This design was run with a modified .lib file in place of the original IHP SG13G2 PDK's. Gate delays, capacitances and power were changed (see the excerpt below), so these are not the results of the original IHP SG13G2. The PDK's .lef, .gds and wire RC files are unchanged.

### config.mk
export PLATFORM = ihp-sg13g2
export DESIGN_NAME = switch_arbiter_6port
export DESIGN_NICKNAME = d
export VERILOG_FILES = /design/src/rtl/router_pkg.sv /design/src/rtl/rr_pick6.sv /design/src/rtl/switch_arbiter_6port.sv
export SDC_FILE = /design/constraint.sdc
export NUM_CORES = 1
export LEC_CHECK = 0
export BUFFER_PORTS_ARGS = -buffer_cell sg13g2_buf_2
export CORE_UTILIZATION = 59
export CTS_CLUSTER_SIZE = 8
export DETAILED_ROUTE_END_ITERATION = 8
export LIB_FILES = /design/modified/sg13g2_stdcell_typ_1p20V_25C.lib
export PLACE_DENSITY_LB_ADDON = 0.12
export REMOVE_ABC_BUFFERS = 1
export SETUP_SLACK_MARGIN = 0.4
export SLEW_MARGIN = 20
export SYNTH_ARGS = -nofsm -noshare
export SYNTH_HDL_FRONTEND = slang
export SYNTH_SLANG_ARGS = --single-unit
### constraint.sdc
create_clock -name clk -period 3.4 [get_ports clk]
set_input_delay 0.51 -clock clk [delete_from_list [all_inputs] [get_ports clk]]
set_output_delay 0.51 -clock clk [all_outputs]
set_load 0.05 [all_outputs]
### src/rtl/router_pkg.sv
// rtl/router_pkg.sv - shared router types, flit-type codes and small helpers
package router_pkg;

  localparam int NPORT = 6;

  // Word the output bus mux drives when the select is all zero.
  localparam logic [31:0] IDLE_WORD = 32'h6000_0000;

  // Flit type codes (bits [31:29] of a flit).
  localparam logic [2:0] FT_HEAD     = 3'b001;
  localparam logic [2:0] FT_BODY     = 3'b010;
  localparam logic [2:0] FT_TAIL     = 3'b100;
  localparam logic [2:0] FT_HEADTAIL = 3'b101;
  localparam logic [2:0] FT_IDLE     = 3'b011;

  typedef enum logic {
    IDLE   = 1'b0,
    LOCKED = 1'b1
  } arb_state_t;

  // A flit that may open a packet.
  function automatic logic is_head(input logic [2:0] t);
    return (t == FT_HEAD) || (t == FT_HEADTAIL);
  endfunction

  // A flit that closes a packet.
  function automatic logic is_tail(input logic [2:0] t);
    return (t == FT_TAIL) || (t == FT_HEADTAIL);
  endfunction

  // Next port index, wrapping NPORT-1 back to 0.
  function automatic logic [2:0] port_inc(input logic [2:0] p);
    return (p >= 3'(NPORT - 1)) ? 3'd0 : p + 3'd1;
  endfunction

  // Index of the set bit of a one-hot port vector (0 when empty).
  function automatic logic [2:0] onehot_to_idx(input logic [NPORT-1:0] oh);
    logic [2:0] idx;
    idx = 3'd0;
    for (int i = 0; i < NPORT; i++) begin
      if (oh[i]) idx = 3'(i);
    end
    return idx;
  endfunction

endpackage

### src/rtl/rr_pick6.sv
// rtl/rr_pick6.sv - combinational six-way round-robin picker
module rr_pick6
  import router_pkg::*;
(
  input  logic [NPORT-1:0] req,
  input  logic [2:0]       ptr,
  output logic [NPORT-1:0] grant,
  output logic             valid
);

  logic [2:0] cur;
  logic       found;

  // Scan requests starting at ptr and grant the first one found.
  always_comb begin
    grant = '0;
    found = 1'b0;
    cur   = (ptr >= 3'(NPORT)) ? 3'd0 : ptr;
    for (int k = 0; k < NPORT; k++) begin
      if (!found && req[cur]) begin
        grant[cur] = 1'b1;
        found      = 1'b1;
      end
      cur = port_inc(cur);
    end
  end

  assign valid = found;

endmodule

### src/rtl/switch_arbiter_6port.sv
// rtl/switch_arbiter_6port.sv - wormhole round-robin output-port arbiter (optional SWARB_CREDIT_EN)
module switch_arbiter_6port
  import router_pkg::*;
#(
  parameter int CREDITS = 4,
  parameter int CW      = 3
) (
  input  logic                 clk,
  input  logic                 reset,
  input  logic [NPORT-1:0]     req,
  input  logic [3*NPORT-1:0]   flit_type,
  input  logic                 out_ready,
  input  logic                 credit_in,
  output logic [NPORT-1:0]     sel,
  output logic [NPORT-1:0]     pop,
  output logic                 busy,
  output logic                 proto_err
`ifdef SWARB_CREDIT_EN
  ,
  output logic [CW-1:0]        credits
`endif
);

  arb_state_t       state_q, state_d;
  logic [2:0]       ptr_q, ptr_d;
  logic [2:0]       owner_q, owner_d;
  // Set from lock until the opening head flit has moved.
  logic             first_q, first_d;
  // Tracks a lone non-head request sitting at an idle port.
  logic [NPORT-1:0] stray_req_q, stray_req_d;
  logic [1:0]       stray_cnt_q, stray_cnt_d;

  logic [2:0]       ftype [NPORT];
  logic [NPORT-1:0] cand;
  logic [NPORT-1:0] pick_grant;
  logic             pick_valid;
  logic [NPORT-1:0] owner_oh;
  logic [2:0]       owner_type;
  logic             can_send;
  logic             xfer;
  logic             stray_now;
  logic             head_err;
  logic             stray_err;
  logic             credit_err;

  // Split the packed type bus and find the arbitration candidates.
  always_comb begin
    for (int i = 0; i < NPORT; i++) begin
      ftype[i] = flit_type[3*i +: 3];
      cand[i]  = req[i] & is_head(flit_type[3*i +: 3]);
    end
  end

  rr_pick6 u_pick (
    .req   (cand),
    .ptr   (ptr_q),
    .grant (pick_grant),
    .valid (pick_valid)
  );

  assign owner_oh   = {{(NPORT-1){1'b0}}, 1'b1} << owner_q;
  assign owner_type = ftype[owner_q];
  assign xfer       = !reset && (state_q == LOCKED) && req[owner_q] && can_send;
  assign stray_now  = (state_q == IDLE) && $onehot(req) && !(|cand);

`ifdef SWARB_CREDIT_EN
  logic [CW-1:0] credits_q;
  logic          unused_ready;

  assign unused_ready = out_ready;
  assign can_send     = (credits_q != '0);
  assign credit_err   = credit_in && !xfer && (credits_q == CW'(CREDITS));
  assign credits      = credits_q;

  // Downstream slot count: spend on transfer, refill on credit_in, saturate at CREDITS.
  always_ff @(posedge clk) begin
    if (reset) begin
      credits_q <= CW'(CREDITS);
    end else if (xfer && !credit_in) begin
      credits_q <= credits_q - CW'(1);
    end else if (credit_in && !xfer && (credits_q != CW'(CREDITS))) begin
      credits_q <= credits_q + CW'(1);
    end
  end
`else
  logic          unused_credit;
  logic [CW-1:0] unused_credit_cfg;

  assign unused_credit     = credit_in;
  assign unused_credit_cfg = CW'(CREDITS);
  assign can_send          = out_ready;
  assign credit_err        = 1'b0;
`endif

  // Next-state and output decode for the IDLE/LOCKED arbiter.
  always_comb begin
    state_d     = state_q;
    ptr_d       = ptr_q;
    owner_d     = owner_q;
    first_d     = first_q;
    stray_req_d = '0;
    stray_cnt_d = 2'd0;
    sel         = '0;
    pop         = '0;
    busy        = (state_q == LOCKED);
    head_err    = 1'b0;
    stray_err   = 1'b0;

    case (state_q)
      IDLE: begin
        if (pick_valid && can_send) begin
          owner_d = onehot_to_idx(pick_grant);
          first_d = 1'b1;
          state_d = LOCKED;
        end
        if (stray_now) begin
          stray_req_d = req;
          if (req == stray_req_q) begin
            stray_cnt_d = (stray_cnt_q == 2'd2) ? 2'd2 : stray_cnt_q + 2'd1;
            stray_err   = (stray_cnt_q == 2'd1);
          end else begin
            stray_cnt_d = 2'd1;
          end
        end
      end
      LOCKED: begin
        if (xfer) begin
          sel      = owner_oh;
          pop      = owner_oh;
          first_d  = 1'b0;
          head_err = !first_q && (owner_type == FT_HEAD);
          if (is_tail(owner_type)) begin
            state_d = IDLE;
            ptr_d   = port_inc(owner_q);
          end
        end
      end
      default: state_d = IDLE;
    endcase

    if (reset) begin
      sel  = '0;
      pop  = '0;
      busy = 1'b0;
    end
  end

  assign proto_err = !reset && (head_err || stray_err || credit_err);

  // Arbiter state register.
  always_ff @(posedge clk) begin
    if (reset) begin
      state_q     <= IDLE;
      ptr_q       <= 3'd0;
      owner_q     <= 3'd0;
      first_q     <= 1'b0;
      stray_req_q <= '0;
      stray_cnt_q <= 2'd0;
    end else begin
      state_q     <= state_d;
      ptr_q       <= ptr_d;
      owner_q     <= owner_d;
      first_q     <= first_d;
      stray_req_q <= stray_req_d;
      stray_cnt_q <= stray_cnt_d;
    end
  end

endmodule

### ihp-sg13g2_excerpts/config.mk
# From ihp-sg13g2/config.mk (excerpt)
# The design's config.mk overrides what is set with ?=.
export DONT_USE_CELLS += \
sg13g2_lgcp_1 \
sg13g2_sighold \
sg13g2_slgcp_1 \
sg13g2_dfrbp_2
export IO_PLACER_V ?= Metal2
export IO_PLACER_H ?= Metal3
export MIN_ROUTING_LAYER    ?= Metal2
export MAX_ROUTING_LAYER    ?= Metal5
### ihp-sg13g2_excerpts/tech.lef
# From ihp-sg13g2/lef/sg13g2_tech.lef (excerpt)
LAYER Metal1
  TYPE ROUTING ;
  DIRECTION HORIZONTAL ;
  PITCH 0.42 ;
  WIDTH 0.16 ;
END Metal1
LAYER Metal2
  TYPE ROUTING ;
  DIRECTION VERTICAL ;
  PITCH 0.48 ;
  WIDTH 0.20 ;
END Metal2
LAYER Metal3
  TYPE ROUTING ;
  DIRECTION HORIZONTAL ;
  PITCH 0.42 ;
  WIDTH 0.20 ;
END Metal3
LAYER Metal4
  TYPE ROUTING ;
  DIRECTION VERTICAL ;
  PITCH 0.48 ;
  WIDTH 0.20 ;
END Metal4
LAYER Metal5
  TYPE ROUTING ;
  DIRECTION HORIZONTAL ;
  PITCH 0.42 ;
  WIDTH 0.20 ;
END Metal5
# From ihp-sg13g2/lef/sg13g2_stdcell.lef (excerpt)
SITE CoreSite
  CLASS CORE ;
  SIZE 0.48 BY 3.78 ;
END CoreSite
### ihp-sg13g2_excerpts/setRC.tcl
# From ihp-sg13g2/setRC.tcl (excerpt)
# kohm/um and pF/um, for estimates until the routed wires are extracted.
set_layer_rc -layer Metal2 -resistance 2.53519E-03 -capacitance 1.69121E-04
set_layer_rc -layer Metal3 -resistance 1.54329E-03 -capacitance 1.82832E-04
set_layer_rc -layer Metal4 -resistance 6.31424E-04 -capacitance 1.66454E-04
set_layer_rc -layer Metal5 -resistance 6.84051E-04 -capacitance 8.57431E-05
set_wire_rc -signal -resistance 2.07259E-03 -capacitance 1.73072E-04
set_wire_rc -clock -resistance 2.48603E-03 -capacitance 1.44812E-04
### ihp-sg13g2_excerpts/modified/cells.lib
/* modified .lib (not the original values) */
/* Excerpt of the modified library that the flow read. Cells: for some kinds of gate, the type with
   the most total area after synthesis of the first run. Some cells of the worst setup path after
   synthesis of the first run are included. Some of that path's arcs have their delay table, with
   only the index points near the path's slews and loads. Further tables are examples, with their
   first few index points only. Everything else is left out. */
/* /design/modified/sg13g2_stdcell_typ_1p20V_25C.lib (modified) */
library (sg13g2_stdcell_typ_1p20V_25C) {
  delay_model : table_lookup;
  capacitive_load_unit (1,pf);
  leakage_power_unit : "1pW";
  time_unit : "1ns";
  voltage_unit : "1V";
  nom_voltage : 1.2;
  power_lut_template (POWER_7x7ds1) {
    variable_1 : input_transition_time;
    variable_2 : total_output_net_capacitance;
  }
  lu_table_template (TIMING_DELAY_7x7ds1) {
    variable_1 : input_net_transition;
    variable_2 : total_output_net_capacitance;
  }
  power_lut_template (passive_POWER_7x1ds1) {
    variable_1 : input_transition_time;
  }
  cell (sg13g2_a21oi_1) {
    area : 9.072;
    cell_leakage_power : 81.2787;
    pin (Y) {
      direction : "output";
      function : "!((A1*A2)+B1)";
      max_capacitance : 0.3;
      timing () {
        related_pin : "A1";
        timing_sense : negative_unate;
        timing_type : combinational;
        cell_rise (TIMING_DELAY_7x7ds1) {
          index_1 ("0.0186, 0.0966");
          index_2 ("0.001, 0.0234, 0.039");
          values ( \
            "0.0487866, 0.185851, 0.279485", \
            "0.0755537, 0.219608, 0.313684" \
          );
        }
      }
    }
    pin (A1) {
      direction : "input";
      capacitance : 0.00358656;
    }
    pin (A2) {
      direction : "input";
      capacitance : 0.00362889;
    }
    pin (B1) {
      direction : "input";
      capacitance : 0.00342517;
    }
  }
  cell (sg13g2_and2_1) {
    area : 9.072;
    cell_leakage_power : 115.592;
    pin (X) {
      direction : "output";
      function : "(A*B)";
      max_capacitance : 0.3;
      timing () {
        related_pin : "B";
        timing_sense : positive_unate;
        timing_type : combinational;
        cell_rise (TIMING_DELAY_7x7ds1) {
          index_1 ("0.6408, 1.263");
          index_2 ("0.001, 0.0234");
          values ( \
            "0.210487, 0.298065", \
            "0.269461, 0.371191" \
          );
        }
      }
    }
    pin (A) {
      direction : "input";
      capacitance : 0.0032799;
    }
    pin (B) {
      direction : "input";
      capacitance : 0.00327159;
    }
  }
  cell (sg13g2_buf_1) {
    area : 7.2576;
    pin (X) {
      direction : "output";
      function : "A";
      max_capacitance : 0.3;
      timing () {
        related_pin : "A";
        timing_sense : positive_unate;
        timing_type : combinational;
        cell_rise (TIMING_DELAY_7x7ds1) {
          index_1 ("1.263, 2.5074");
          index_2 ("0.039, 0.0648, 0.108");
          values ( \
            "0.537304, 0.643728, 0.82335", \
            "0.68022, 0.787988, 0.96813" \
          );
        }
      }
    }
    pin (A) {
      direction : "input";
      capacitance : 0.00205968;
    }
  }
  cell (sg13g2_buf_8) {
    area : 23.5872;
    cell_leakage_power : 436.395;
    pin (X) {
      direction : "output";
      function : "A";
      max_capacitance : 2.4;
      internal_power () {
        related_pin : "A";
        rise_power (POWER_7x7ds1) {
          index_1 ("0.0186, 0.0966, 0.174");
          index_2 ("0.001, 0.1872");
          values ( \
            "0.0287867, 0.032079", \
            "0.0282196, 0.0304978", \
            "0.028574, 0.030021" \
          );
        }
      }
    }
    pin (A) {
      direction : "input";
      capacitance : 0.00779486;
    }
  }
  cell (sg13g2_dfrbpq_1) {
    area : 48.9888;
    cell_leakage_power : 265.468;
    pin (Q) {
      direction : "output";
      function : "IQ";
      max_capacitance : 0.3;
      timing () {
        related_pin : "CLK";
        timing_sense : non_unate;
        timing_type : rising_edge;
        cell_rise (TIMING_DELAY_7x7ds1) {
          index_1 ("0.0186, 0.0966, 0.174");
          index_2 ("0.001, 0.0234, 0.039");
          values ( \
            "0.137555, 0.194969, 0.233087", \
            "0.170617, 0.228538, 0.266758", \
            "0.193206, 0.25102, 0.28923" \
          );
        }
      }
    }
    pin (CLK) {
      direction : "input";
      capacitance : 0.00265889;
      internal_power () {
        rise_power (passive_POWER_7x1ds1) {
          index_1 ("0.0186, 0.0966, 0.174");
          values ( \
            "0.00596527, 0.00575667, 0.00577093" \
          );
        }
      }
    }
    pin (D) {
      direction : "input";
      capacitance : 0.00136284;
    }
    pin (RESET_B) {
      direction : "input";
      capacitance : 0.00488319;
    }
    ff (IQ,IQN) {
      clear : "RESET_B'";
      clocked_on : "CLK";
      next_state : "D";
    }
  }
  cell (sg13g2_inv_1) {
    area : 5.4432;
    cell_leakage_power : 68.0435;
    pin (Y) {
      direction : "output";
      function : "!(A)";
      max_capacitance : 0.3;
      timing () {
        related_pin : "A";
        timing_sense : negative_unate;
        timing_type : combinational;
        cell_rise (TIMING_DELAY_7x7ds1) {
          index_1 ("0.0186, 0.0966, 0.174");
          index_2 ("0.001, 0.0234, 0.039");
          values ( \
            "0.0211816, 0.0874438, 0.131981", \
            "0.0410284, 0.1312, 0.177512", \
            "0.0509431, 0.165861, 0.217574" \
          );
        }
      }
    }
    pin (A) {
      direction : "input";
      capacitance : 0.00295347;
    }
  }
  cell (sg13g2_mux4_1) {
    area : 38.1024;
    cell_leakage_power : 506.823;
    pin (X) {
      direction : "output";
      function : "(A0*(!S0*!S1))+(A1*(S0*!S1))+(A2*(!S0*S1))+(A3*(S0*S1))";
      max_capacitance : 0.3;
      timing () {
        related_pin : "A0";
        timing_sense : positive_unate;
        timing_type : combinational;
        cell_rise (TIMING_DELAY_7x7ds1) {
          index_1 ("0.0186, 0.0966, 0.174");
          index_2 ("0.001, 0.0234");
          values ( \
            "0.174616, 0.275812", \
            "0.216466, 0.317834", \
            "0.251464, 0.354035" \
          );
        }
      }
      internal_power () {
        related_pin : "S1";
        rise_power (POWER_7x7ds1) {
          index_1 ("0.0186, 0.0966, 0.174");
          index_2 ("0.001, 0.0234, 0.039");
          values ( \
            "0.00684155, 0.00711682, 0.00715886", \
            "0.00711148, 0.00744489, 0.00746678", \
            "0.00736167, 0.00761385, 0.00768009" \
          );
        }
      }
    }
    pin (A0) {
      direction : "input";
      capacitance : 0.00331106;
    }
    pin (A1) {
      direction : "input";
      capacitance : 0.00328409;
    }
    pin (A2) {
      direction : "input";
      capacitance : 0.00330945;
    }
    pin (A3) {
      direction : "input";
      capacitance : 0.00338294;
    }
    pin (S0) {
      direction : "input";
      capacitance : 0.00981605;
    }
    pin (S1) {
      direction : "input";
      capacitance : 0.00597148;
    }
  }
  cell (sg13g2_nand2b_1) {
    area : 9.072;
    pin (Y) {
      direction : "output";
      function : "!(!A_N*B)";
      max_capacitance : 0.3;
      timing () {
        related_pin : "B";
        timing_sense : negative_unate;
        timing_type : combinational;
        cell_fall (TIMING_DELAY_7x7ds1) {
          index_1 ("0.0186, 0.0966");
          index_2 ("0.001, 0.0234");
          values ( \
            "0.0374768, 0.131181", \
            "0.0605574, 0.166286" \
          );
        }
      }
    }
    pin (A_N) {
      direction : "input";
      capacitance : 0.00284757;
    }
    pin (B) {
      direction : "input";
      capacitance : 0.00384222;
    }
  }
  cell (sg13g2_nand3_1) {
    area : 9.072;
    cell_leakage_power : 71.4915;
    pin (Y) {
      direction : "output";
      function : "!(A*B*C)";
      max_capacitance : 0.3;
    }
    pin (A) {
      direction : "input";
      capacitance : 0.00365731;
    }
    pin (B) {
      direction : "input";
      capacitance : 0.00382205;
    }
    pin (C) {
      direction : "input";
      capacitance : 0.00378355;
    }
  }
  cell (sg13g2_nor2_1) {
    area : 7.2576;
    cell_leakage_power : 42.291;
    pin (Y) {
      direction : "output";
      function : "!(A+B)";
      max_capacitance : 0.3;
    }
    pin (A) {
      direction : "input";
      capacitance : 0.00331434;
    }
    pin (B) {
      direction : "input";
      capacitance : 0.00318178;
    }
  }
  cell (sg13g2_nor4_1) {
    area : 10.8864;
    pin (Y) {
      direction : "output";
      function : "!(A+B+C+D)";
      max_capacitance : 0.3;
      timing () {
        related_pin : "D";
        timing_sense : negative_unate;
        timing_type : combinational;
        cell_rise (TIMING_DELAY_7x7ds1) {
          index_1 ("0.0186, 0.0966, 0.174");
          index_2 ("0.0234, 0.039, 0.0648");
          values ( \
            "0.487178, 0.749452, 1.18278", \
            "0.523609, 0.787108, 1.2218", \
            "0.562365, 0.825641, 1.26036" \
          );
        }
      }
    }
    pin (A) {
      direction : "input";
      capacitance : 0.00325556;
    }
    pin (B) {
      direction : "input";
      capacitance : 0.00327327;
    }
    pin (C) {
      direction : "input";
      capacitance : 0.00323984;
    }
    pin (D) {
      direction : "input";
      capacitance : 0.00308752;
    }
  }
  cell (sg13g2_o21ai_1) {
    area : 9.072;
    cell_leakage_power : 87.3816;
    pin (Y) {
      direction : "output";
      function : "!((A1+A2)*B1)";
      max_capacitance : 0.3;
      timing () {
        related_pin : "A1";
        timing_sense : negative_unate;
        timing_type : combinational;
        cell_rise (TIMING_DELAY_7x7ds1) {
          index_1 ("0.0186, 0.0966");
          index_2 ("0.001, 0.0234, 0.039");
          values ( \
            "0.0842203, 0.28177, 0.41704", \
            "0.120139, 0.3226, 0.458227" \
          );
        }
      }
    }
    pin (A1) {
      direction : "input";
      capacitance : 0.00404586;
    }
    pin (A2) {
      direction : "input";
      capacitance : 0.00400872;
    }
    pin (B1) {
      direction : "input";
      capacitance : 0.00385156;
    }
  }
  cell (sg13g2_or3_1) {
    area : 12.7008;
    cell_leakage_power : 75.5923;
    pin (X) {
      direction : "output";
      function : "(A+B+C)";
      max_capacitance : 0.3;
      timing () {
        related_pin : "A";
        timing_sense : positive_unate;
        timing_type : combinational;
        cell_rise (TIMING_DELAY_7x7ds1) {
          index_1 ("0.0186, 0.0966, 0.174");
          index_2 ("0.001, 0.0234, 0.039");
          values ( \
            "0.0839233, 0.171856, 0.228679", \
            "0.137075, 0.22552, 0.282291", \
            "0.173211, 0.263076, 0.319797" \
          );
        }
      }
    }
    pin (A) {
      direction : "input";
      capacitance : 0.00228292;
    }
    pin (B) {
      direction : "input";
      capacitance : 0.00222431;
    }
    pin (C) {
      direction : "input";
      capacitance : 0.00211471;
    }
  }
  cell (sg13g2_tiehi) {
    area : 7.2576;
    cell_leakage_power : 36.001;
    pin (L_HI) {
      direction : "output";
      function : "1";
    }
  }
  cell (sg13g2_xor2_1) {
    area : 14.5152;
    cell_leakage_power : 142.309;
    pin (X) {
      direction : "output";
      function : "(A^B)";
      max_capacitance : 0.3;
      timing () {
        related_pin : "A";
        timing_sense : non_unate;
        timing_type : combinational;
        cell_rise (TIMING_DELAY_7x7ds1) {
          index_1 ("0.0186, 0.0966");
          index_2 ("0.001, 0.0234, 0.039");
          values ( \
            "0.0922001, 0.299347, 0.441222", \
            "0.137123, 0.351314, 0.49365" \
          );
        }
      }
    }
    pin (A) {
      direction : "input";
      capacitance : 0.00677942;
    }
    pin (B) {
      direction : "input";
      capacitance : 0.00606002;
    }
  }
}
The following results are with the modified .lib, not the original.
# Yosys cells after proc, flatten, opt, wreduce, memory -nomap -nowiden

Cells that the tools add are included.

Register bits: 16
Output and inout port bits: 14
Logic and storage cells: 189

$add $sub $neg: 12
Order comparisons: 21
Eq/ne operators: 21
Shift operators: 1
Multiplexer cells: 71
Bitwise logic cells: 15
Reduce and logical (&&, ||, !) cells: 41

Operators by type and width:

| cell                | number |
|---|---|
| $mux 6              | 9 |
| $mux 3              | 13 |
| $mux 1              | 32 |
| $or 6x6->6          | 5 |
| $lt 3x4->1 const B  | 7 |
| $eq 3x1->1 const B  | 8 |
| $eq 3x3->1 const B  | 8 |
| $bmux 1 s3          | 7 |
| $ge 3x3->1 const B  | 7 |
| $logic_and 1x1->1   | 19 |
| $add 3x1->3 const B | 6 |
| $demux 1 s3         | 6 |
| $ge 3x1->1 const B  | 6 |
| $bmux 3 s3          | 1 |
| $logic_not 1->1     | 8 |
| $logic_or 1x1->1    | 8 |
| $add 1x1->2         | 3 |
| $and 1x1->1         | 6 |
| $eq 6x6->1          | 1 |
| $reduce_or 6->1     | 1 |
| $shl 1x3->6 const A | 1 |
| $ge 4x4->1 const B  | 1 |
| $ne 2x1->1 const B  | 2 |
| $not 3->4           | 1 |
| 12 further kinds    | 16 |

# Logic depth before layout (Yosys ltp)

Gate-level depths: netlist of the first run.

Depth in word-level cells: 26
Depth in mapped cells: 12

# By module

From an unflattened synthesis of the first run, not the netlist that was laid out.

Cells, all modules: 281
Area total of the unflattened synthesis: 3744.5 µm²

By module, submodules not included:

| module               | instances | cells each | area an instance (µm²) | seq. area each (µm²) |
|---|---|---|---|---|
| switch_arbiter_6port | 1         | 152        | 2302.4                 | 783.8 |
| rr_pick6             | 1         | 129        | 1442.1                 | 0.0 |

# Worst setup path after synthesis of the first run

Ideal clock, no wire load.

Path type: input -> output
Start: input port reset
End: output port sel[1]
Arrival: 2.931 ns
Data required time: 2.890 ns
Slack: -0.041 ns
Stages: 5
Path through: nor2b_1 > and2_1 > nand2b_1 > nor4_1 > buf_1

Longest elaborated chain between the ends: 7

Ends and longest elaborated chain:

| item                           | line                       | source |
|---|---|---|
| start, declared                | switch_arbiter_6port.sv:9  | `input logic reset,` |
| $logic_not 1->1                | switch_arbiter_6port.sv:63 | `assign xfer = !reset && (state_q == LOCKED) && req[owner_q] && can_send;` |
| $logic_and 1x1->1 (3 in a row) | switch_arbiter_6port.sv:63 |  |
| $mux 6 (2 in a row)            | --                         |  |
| $mux 6 (*)                     | --                         |  |
| end, declared                  | switch_arbiter_6port.sv:14 | `output logic [NPORT-1:0] sel,` |

Every way passes the cells marked *; elsewhere a longest branch is shown, timed or not.

# Worst setup path after layout of the first run

Start: input port req[4]
End: output port proto_err

Longest elaborated chain between the ends: 9

Ends and longest elaborated chain:

| item                              | line                        | source |
|---|---|---|
| start, declared                   | switch_arbiter_6port.sv:10  | `input logic [NPORT-1:0] req,` |
| $add 1x1->2 (implied by the code) | switch_arbiter_6port.sv:64  | `assign stray_now = (state_q == IDLE) && $onehot(req) && !(\|cand);` |
| $add 3x2->3 (implied by the code) | switch_arbiter_6port.sv:64  |  |
| $eq 3x1->1                        | switch_arbiter_6port.sv:64  |  |
| $logic_and 1x1->1 (2 in a row)    | switch_arbiter_6port.sv:64  |  |
| $mux 1                            | switch_arbiter_6port.sv:116 | `if (stray_now) begin` |
| $mux 1                            | switch_arbiter_6port.sv:109 | `case (state_q)` |
| $logic_or 1x1->1 (*)              | switch_arbiter_6port.sv:148 | `assign proto_err = !reset && (head_err \|\| stray_err \|\| credit_err);` |
| $logic_and 1x1->1 (*)             | switch_arbiter_6port.sv:148 |  |
| end, declared                     | switch_arbiter_6port.sv:17  | `output logic proto_err` |

Every way passes the cells marked *; elsewhere a longest branch is shown, timed or not. The select of a mux whose other input is x is not followed.

# Cells and area after synthesis of the first run, for the excerpt's cell types

Cells by type:

| cell             | number | area (µm²) |
|---|---|---|
| dfrbpq_1         | 16     | 783.8 |
| mux4_1           | 6      | 228.6 |
| buf_8            | 9      | 212.3 |
| nand3_1          | 18     | 163.3 |
| o21ai_1          | 16     | 145.2 |
| a21oi_1          | 15     | 136.1 |
| and2_1           | 15     | 136.1 |
| nor2_1           | 18     | 130.6 |
| nor4_1           | 9      | 98.0 |
| buf_1            | 12     | 87.1 |
| xor2_1           | 6      | 87.1 |
| nand2b_1         | 9      | 81.6 |
| inv_1            | 7      | 38.1 |
| or3_1            | 3      | 38.1 |
| tiehi            | 1      | 7.3 |
| other types (20) | 118    | 1356.8 |
| total            | 278    | 3730.0 |

# Cell delays on the worst setup path before layout of the first run

Ideal clock, no wire load.

Path type: input -> output
Input arrival: 0.5100 ns

Arcs:

| cell     | arc  | transitions | input slew (ns) | load (pF) | cell delay (ns) | output arrival (ns) |
|---|---|---|---|---|---|---|
| nor2b_1  | A->Y | fall->rise  | 0.0000          | 0.0533    | 0.4750          | 0.9850 |
| and2_1   | B->X | rise->rise  | 0.6411          | 0.0073    | 0.2350          | 1.2200 |
| nand2b_1 | B->Y | rise->fall  | 0.0624          | 0.0153    | 0.1145          | 1.3346 |
| nor4_1   | D->Y | fall->rise  | 0.1015          | 0.0521    | 1.0100          | 2.3446 |
| buf_1    | A->X | rise->rise  | 1.2931          | 0.0500    | 0.5862          | 2.9307 |

Arrival: 2.9307 ns
Data required time: 2.8900 ns
Slack: -0.0407 ns

The following results are with the modified .lib, not the original.
==> impl_metrics.ini, run 1 <==
[routing]
remaining_drc_errors = 0
num_vias = 2259
drt_iter0_drc = 242
wl_per_cell_um = 23.80
firstDrtPassIters = 4
totalWireLength_um = 8258
ant_nets = 0
via_per_inst = 6.510

[place]
io_buffers = 40
hpwl_um = 6453
place_congestion = 0.4903
post-place-ws_ns = 0.3284

[critical_path]
critPathRequiredTime_ns = 2.89
start_kind = input port
cp-end-kind = output port
crit_arrival_ns = 2.37
path_class = in -> out
cp_max_fo = 7

[floorplanning]
core_um2 = 5988
die_w_um = 114.5
initial_core_util = 0.6230
taps = 0
num_rows = 20
fp.dieH_um = 114.5
dieArea_um2 = 13110
io_pins = 42

[timing]
fmax_mhz = 347.6
slew_violations = 0
drv_fanout = 0
finClkSkew_ns = 0.004179
holdWs_ns = 0.2966
fin_setup_tns_ns = 0
min_period_ns = 2.877
fin_crit_sh = 0.8461
worst_slack_ns = 0.5234
finalSetupViolations = 0
worst_pin_slew_ns = 0.4358
rsz0062_at_grt = false
hold_viol_final = 0
relSlewSlack = 0.8262

[cells_and_area]
diodes = 0
area_delta_synth_final_pct = 14.15
final_cell_mix = buf_2 (42), buf_1 (32), nand2_1 (18), nand3_1 (18)
fin_util = 0.7112
drive_above_1_share = 0.1873
layout_commonest_cell = buf_2
finalNetCount = 377

[pwr]
ir_drop_mv = 0.6024
power.density_nw_per_um2 = 80.98
report.power.total_uw = 344.8
p_leak_nw = 84.60

[run_status]
status = complete, no violations

[synthesis]
synth_warnings = 1
synth-seq-area-share = 0.2101
postSynthAreaPerCell_um2 = 13.42
yosys_register_bits = 16
syn-instance-count = 278
ys.flop_type = dfrbpq_1
synth_cell_types = 35
syn_area_um2 = 3730

[clocking]
cts_buffers = 5
clockRootBuffer = buf_4
insertion_delay_ns = 0.29
cts_sinks = 16
cts_tree = built
cts_buffer_depth = 2
ctsHtreeMaxLevel = 2
hold_buffers = 0
clkSlewWorstSetupHoldPaths_ns = 0.06

[grt]
track_usage = 0.08597
grt_max_degree = 9
antenna_found_initial = 0
grt_overflow = 0
grt_pass1_wl_um = 12770
grt_pass1_vias = 2159

[hold_path]
hold_path.class = reg -> reg

[run]
cap_violations = 0
worst paths after layout:
kind	start	endpoint	slack, ns	cells after the start
min	first_q	first_q	0.30	2
max	req[4]	proto_err	0.52	9
max reg2reg	ptr_q[0]	owner_q[0]	0.93	11
min reg2reg	first_q	first_q	0.30	2
Yosys cell counts (2+ instances only):
cell      instances  area [um^2]
nand4_1          11        119.8
o21ai_1          16        145.2
a21oi_1          15        136.1
nand3b_1         11        139.7
xnor2_1           3        43.55
buf_2             2        18.14
nand2_1          19        137.9
dfrbpq_1         16        783.8
inv_2             2        14.52
mux4_1            6        228.6
nand3_1          18        163.3
mux2_1           10        181.4
and2_1           15        136.1
or2_1             4        36.29
nor4_1            9        97.98
a22oi_1          11        119.3
buf_1            12        87.09
buf_4             8        116.1
inv_1             7        38.10
nor2b_1           7        63.50
or3_1             3        38.10
nor2_1           18        130.6
and4_1            2        29.03
a221oi_1          4        58.06
nor3_1           11        99.79
nand2b_1          9        81.65
xor2_1            6        87.09
a21o_1            8        101.6
buf_8             9        212.3
timing repair:
| item | CTS | global route |
|---|---|---|
| gates resized for setup | 6 | 15 |
| pin swaps | 0 | 5 |
| setup buffers | 1 | 13 |
| endpoints found under the setup margin | 1 | 1 |
cell type report:
| cell class | count | area (um^2) |
|---|---|---|
| tie | 16 | 116.1 |
| inverter | 9 | 52.62 |
| multi-input combinational | 221 | 2486 |
| timing repair buffer | 80 | 745.7 |
| fill | 319 | 1729 |
| clock buffer | 5 | 72.58 |
| sequential | 16 | 785.6 |
logic make-up after synthesis:
logic type,after synthesis,share of synthesized area
AND/OR/NAND/NOR,142,0.3624
AO/OA/AOI/OAI,54,0.1502
buffers and inverters,40,0.1304
multiplexers,16,0.1099
flip-flops,16,0.2101
XOR/XNOR,9,0.03502
other,1,0.001946
metrics by stage:
step	std cells	instance area, um^2
after floorplan	262	3406
after global placement	328	3961
after detailed placement	328	3961
after CTS	334	4061
after global routing	347	4258
final	347	4258
worst max-delay path, cell delays in order:
cell      delay, ns
buf_2          0.17
nand3b_1       0.18
mux2_1         0.20
mux4_1         0.27
nand3_1        0.17
nor4_2         0.27
nand4_1        0.18
o21ai_1        0.21
buf_8          0.21
registers in the layout (all words and copies together), names as in the netlist:
signal and flops:
stray_cnt_q 2, ptr_q 3, first_q 1, stray_req_q 6
owner_q 3, state_q 1
power by group:
| part | switching [mW] | total, mW | internal (mW) |
|---|---|---|---|
| registers | 0.00603 | 0.148 | 0.142 |
| clock network | 0.0436 | 0.0855 | 0.0418 |
| logic | 0.0689 | 0.112 | 0.0429 |
| total | 0.118 | 0.345 | 0.226 |
metal layers:
metal,part of all wire,GRT usage,up-vias,wire length [um]
Metal1,-,-,1137,-
Metal2,0.48,0.2129,997,3996
Metal3,0.44,0.1366,123,3635
Metal4,0.075,0.003683,2,619
Metal5,0.00073,0,-,6
No activity file was read; power rests on OpenSTA's default activity.
==> run 2, diff against run 1 <==
Settings changed: CORE_UTILIZATION 59 to 53.
Clock period 3.4 ns to 2.59 ns, I/O delays scaled along.
The following results are with the modified .lib, not the original.
==> run 2 against run 1 <==
Against the previous run:
- the flow now finishes with violations (negative setup slack)
- setup slack worse by 0.68 ns
- critical endpoint unchanged
- register-to-register slack lost 1.0 ns
- cell count rose by 19%
- sequential power increased by 33%
- sequential share of layout area down 3.2 points
- count of clock-buffer cells in the layout unchanged
- global-route usage rose by 0.78 points
==> impl_metrics.ini, run 2 (synthesized netlist as in run 1, its figures left out) <==
[run_status]
status = finished, violations left
violations = negative setup slack

[floorplanning]
die_w_um = 118.9
initial_core_util = 0.5627
taps = 0
io_pins = 42
num_rows = 21
core_um2 = 6630
fp.dieH_um = 118.9
dieArea_um2 = 14140

[run]
cap_violations = 0

[grt]
grt_pass1_vias = 2426
grt_overflow = 0
metal2_usage = 0.2398
antenna_found_initial = 0
use_metal3 = 0.1434
grt_max_degree = 9
grt_pass1_wl_um = 15030
grt_use_metal4 = 0.004030
grt_busiest_layer = Metal2
track_usage = 0.09375

[routing]
wl_metal3_um = 4181
wl_metal2_um = 5253
wl_per_cell_um = 25.00
totalWireLength_um = 10300
route.metal4.wl_um = 850
remaining_drc_errors = 0
firstDrtPassIters = 5
ant_nets = 0
num_vias = 2647
drt_iter0_drc = 314
via_per_inst = 6.425

[critical_path]
path_class = in -> out
cp-end-kind = output port
slowest_stage = nor4_2
start_kind = input port
critPathRequiredTime_ns = 2.20
cp_max_fo = 5
max_stage_delay_ns = 0.25
critPathTopFamily = buffers and inverters
crit_buf_inv = 4
crit_arrival_ns = 2.35
cp_cell_sequence = buf_2 -> buf_1 -> xor2_1 -> a21oi_1 -> o21ai_1 -> a22oi_1 -> nor4_2 -> nand4_1 -> buf_1 -> o21ai_1 -> buf_8

[timing]
worst_pin_slew_ns = 0.4269
min_period_ns = 2.742
finalSetupViolations = 2
relSlewSlack = 0.8298
drv_fanout = 0
fin_setup_tns_ns = -0.2378
finClkSkew_ns = 0.01108
slew_violations = 0
fmax_mhz = 364.7
worst_slack_ns = -0.1518
fin_crit_sh = 1.059
hold_viol_final = 0
rsz0062_at_grt = true

[cells_and_area]
final_cells = 412
finalNetCount = 442
regMostFlops = stray_req_q
fin_util = 0.7830
reg_top3 = stray_req_q: 6 flops, owner_q: 3 flops, ptr_q: 3 flops
area_delta_synth_final_pct = 39.15
drive_above_1_share = 0.2427
layout_commonest_cell = buf_1
final_cell_mix = buf_1 (82), buf_2 (37), nand2_1 (18), nand3_1 (18), buf_8 (17)
largest_reg_flops = 6
diodes = 0

[clocking]
cts_tree = built
insertion_delay_ns = 0.30
cts_buffers = 5
clkSlewWorstSetupHoldPaths_ns = 0.06
hold_buffers = 0
cts_sinks = 16
clockRootBuffer = buf_4
ctsHtreeMaxLevel = 2
cts_buffer_depth = 2

[pwr]
pwr-share-seq = 0.390
clockPowerShare = 0.236
switchingPower_uw = 179.2
power.density_nw_per_um2 = 97.31
switching_share = 0.3547
ir_drop_mv = 1.225
combPwrFrac = 0.374
p_leak_nw = 86.05
intPower_uw = 325.9

[place]
placed_cells_incl_taps = 361
hpwl_um = 7236
io_buffers = 40
post-place-ws_ns = -0.04631
place_congestion = 0.5253

[hold_path]
hold_path.class = reg -> reg
==> run 2: changes by cell type in the layout (fill, tap and decap cells not counted), moves of 4 or more <==
cell	delta
dfrbpq_1	-4
buf_1	+50
buf_16	+4
nor3_2	+4
buf_4	+4
buf_2	-5
dfrbpq_2	+4
nor2_2	+4
nor3_1	-4
nor2_1	-4
buf_8	+12
==> run 2: layout make-up <==
class                      instances  area, um^2
fill                             295        1439
sequential                        16       792.9
multi-input combinational        221        2569
timing repair buffer             145        1586
tie                               16       116.1
inverter                           9       54.43
clock buffer                       5       72.58
==> run 2: power groups by stage <==
| stage | sequential, mW | clock [mW] | combinational, mW |
|---|---|---|---|
| after CTS | 0.196 | 0.121 | 0.165 |
| after global routing | 0.197 | 0.136 | 0.203 |
| after detailed placement | 0.198 | 0 | 0.146 |
| after floorplan | 0.200 | 0 | 0.0866 |
| after global placement | 0.198 | 0 | 0.143 |
| final | 0.197 | 0.119 | 0.189 |
==> run 2: path summary, 6_finish.rpt <==
kind            start              to  slack [ns]  cells past startpoint
min           first_q         first_q        0.31                      2
max            req[3]       proto_err       -0.15                     11
max reg2reg  ptr_q[2]  stray_cnt_q[1]       -0.08                     17
min reg2reg   first_q         first_q        0.31                      2
==> run 2: per-stage QoR <==
step	area (um^2)	hold slack, ns	power, mW
6_report	5191	0.3093	0.5052
3_3_place_gp	4208	0.2776	0.3409
4_1_cts	4810	0.2907	0.4818
3_5_place_dp	4208	0.2745	0.3441
2_1_floorplan	3406	0.2546	0.2864
5_1_grt	5191	0.3203	0.5360
==> run 2: metal layers <==
| layer | up-vias | part of all wire |
|---|---|---|
| Metal1 | 1274 | - |
| Metal2 | 1202 | 0.51 |
| Metal3 | 169 | 0.41 |
| Metal4 | 2 | 0.083 |
| Metal5 | - | 0.0014 |
==> run 2: worst min-delay path: cells and delay by family, from the launching register on <==
kind             cells  cell delay (ns)
flip-flops           1             0.18
AO/OA/AOI/OAI        1             0.06
AND/OR/NAND/NOR      1             0.05
==> run 2: timing repair <==
item | in CTS | in global routing
setup buffers | 31 | 15
endpoints found under the hold margin | 0 | 0
gates cloned | 0 | 0
pin swaps | 17 | 14
gates resized for setup | 43 | 39
endpoints found under the setup margin | 14 | 17
==> run 3, diff against run 2 <==
Settings changed: CORE_UTILIZATION 53 to 54, CTS_BUF_LIST from default to sg13g2_buf_8.
The following results are with the modified .lib, not the original.
==> run 3 against run 2 <==
Against the previous run:
- the flow now finishes without violations
- count of clock-buffer cells in the layout unchanged
- combinational power decreased by 5%
- global-route usage decreased by 0.20 points
- highest routed layer is now Metal4
- design area down 5.7%
- worst hold slack worse by 0.012 ns
==> impl_metrics.ini, run 3 (synthesized netlist as in run 1, its figures left out) <==
[routing]
drt_iter0_drc = 203
route.metal4.wl_um = 652
remaining_drc_errors = 0
wl_metal3_um = 3629
wl_metal2_um = 5092
ant_nets = 0
num_vias = 2496
routed.top_layer = Metal4
wl_per_cell_um = 24.10
firstDrtPassIters = 5
totalWireLength_um = 9374
via_per_inst = 6.416

[cells_and_area]
finalNetCount = 419
layout_commonest_cell = buf_1
nFillCells = 320
largest_reg_flops = 6
diodes = 0
fin_area_um2 = 4897
regArea_um2 = 789.3
final_cell_mix = buf_1 (61), buf_2 (39), nand2_1 (19), buf_8 (19), nand3_1 (18)
drive_above_1_share = 0.2314
reg_top3 = stray_req_q: 6 flops, owner_q: 3 flops, ptr_q: 3 flops
area_delta_synth_final_pct = 31.27
regMostFlops = stray_req_q
multi_input_area_um2 = 2547

[floorplanning]
die_w_um = 118.1
io_pins = 42
core_um2 = 6554
dieArea_um2 = 13950
num_rows = 21
initial_core_util = 0.5692
fp.dieH_um = 118.1
taps = 0

[pwr]
pwr-share-seq = 0.354
combPwrFrac = 0.325
switchingPower_uw = 177.3
power.density_nw_per_um2 = 112.9
intPower_uw = 375.4
clockPowerShare = 0.320
switching_share = 0.3207
p_leak_nw = 89.37
ir_drop_mv = 1.150

[timing]
slew_violations = 0
finClkSkew_ns = 0.002068
relSlewSlack = 0.8126
fmax_mhz = 395.8
worst_slack_ns = 0.06357
finalSetupViolations = 0
hold_viol_final = 0
rsz0062_at_grt = true
fin_crit_sh = 0.9755
min_period_ns = 2.526
worst_pin_slew_ns = 0.4699
drv_fanout = 0
fin_setup_tns_ns = 0

[clocking]
insertion_delay_ns = 0.21
clockRootBuffer = buf_8
cts_buffers = 5
cts_buffer_depth = 2
ctsHtreeMaxLevel = 2
cts_sinks = 16
cts_tree = built
hold_buffers = 0
clkSlewWorstSetupHoldPaths_ns = 0.04

[hold_path]
worstHoldStart = first_q
hold_path_end = first_q
whs_path_depth = 2
hold_path.class = reg -> reg

[critical_path]
slowest_stage = mux4_1
critPathRequiredTime_ns = 2.20
rrSetupSlack_ns = 0.41
r2r_cells = 10
r2r_end = owner_q[0]
cp_cell_sequence = buf_2 -> nand3b_1 -> mux2_1 -> mux4_1 -> nand3_1 -> nor4_2 -> nand4_1 -> o21ai_1 -> buf_8
crit_arrival_ns = 2.14
start_kind = input port
cp-end-kind = output port
crit_buf_inv = 2
critPathTopFamily = simple AND/OR/NAND/NOR gates
r2r_start = ptr_q[1]
path_class = in -> out
max_stage_delay_ns = 0.26
cp_max_fo = 5

[place]
postPlaceCellArea_um2 = 4213
place_congestion = 0.4489
hpwl_um = 7129
post-place-ws_ns = 0.002812
io_buffers = 40

[grt]
grt_pass1_vias = 2371
track_usage = 0.09172
antenna_found_initial = 0
grt_pass1_wl_um = 14880
grt_overflow = 0
grt_max_degree = 9

[run_status]
status = complete, no violations

[run]
cap_violations = 0
-- run 3: cell types whose count changed in the layout (fill, tap and decap cells not counted), moves of 3 or more --
cell / previous run / this run
nor2_1: 12 / 15
buf_16: 4 / 1
buf_4: 10 / 7
buf_1: 82 / 61
nor2_2: 6 / 3
-- run 3: worst max-delay path by stage --
stage                       start         to  slack [ns]  cells after the start
detailed placement   flit_type[1]  proto_err       0.003                      9
global placement     flit_type[1]  proto_err        0.03                      9
finish              flit_type[16]  proto_err        0.06                      9
CTS                      ptr_q[2]  proto_err        0.09                      9
global route             ptr_q[2]  proto_err       -0.10                      9
floorplan                   reset     pop[1]       -0.83                      4
-- run 3: cell type report --
| class | instances | share of cell area |
|---|---|---|
| Inverter | 9 | 0.01074 |
| Timing Repair Buffer | 122 | 0.2601 |
| Sequential cell | 16 | 0.1612 |
| Multi-Input combinational cell | 221 | 0.5202 |
| Clock buffer | 5 | 0.02408 |
| Tie cell | 16 | 0.02371 |
-- run 3: what timing repair did --
item                       in CTS  in global routing
setup endpoints to repair       8                 16
resized for setup              35                 20
setup buffers                  20                  7
pin swaps                      11                  9
-- run 3: metal layers --
metal   GRT usage  vias up
Metal5          0        -
Metal4   0.001367        0
Metal3     0.1229      147
Metal2     0.2608     1125
Metal1          -     1224
-- run 3: worst min-delay path: cells and delay by family (launching register included) --
kind | cells | cell delay [ns]
DFF | 1 | 0.16
AOI/OAI and AO/OA | 1 | 0.06
and+or+nand+nor | 1 | 0.04
-- run 3: through the flow --
| stage | hold WS [ns] | cells | util | power, mW |
|---|---|---|---|---|
| 2_1_floorplan | 0.2546 | 262 | - | 0.2864 |
| 3_3_place_gp | 0.2689 | 357 | 0.6429 | 0.3429 |
| 3_5_place_dp | 0.2775 | 357 | 0.6429 | 0.3447 |
| 4_1_cts | 0.2867 | 382 | 0.7159 | 0.5358 |
| 5_1_grt | 0.3169 | 389 | 0.7472 | 0.5827 |
| 6_report | 0.2974 | 389 | 0.7472 | 0.5528 |
-- run 3: power by group through the flow --
stage	Clock [mW]	Combinational (mW)	Sequential (mW)
2_1_floorplan	0	0.0866	0.200
3_3_place_gp	0	0.145	0.198
3_5_place_dp	0	0.147	0.198
4_1_cts	0.179	0.161	0.196
5_1_grt	0.192	0.194	0.197
6_report	0.177	0.180	0.196
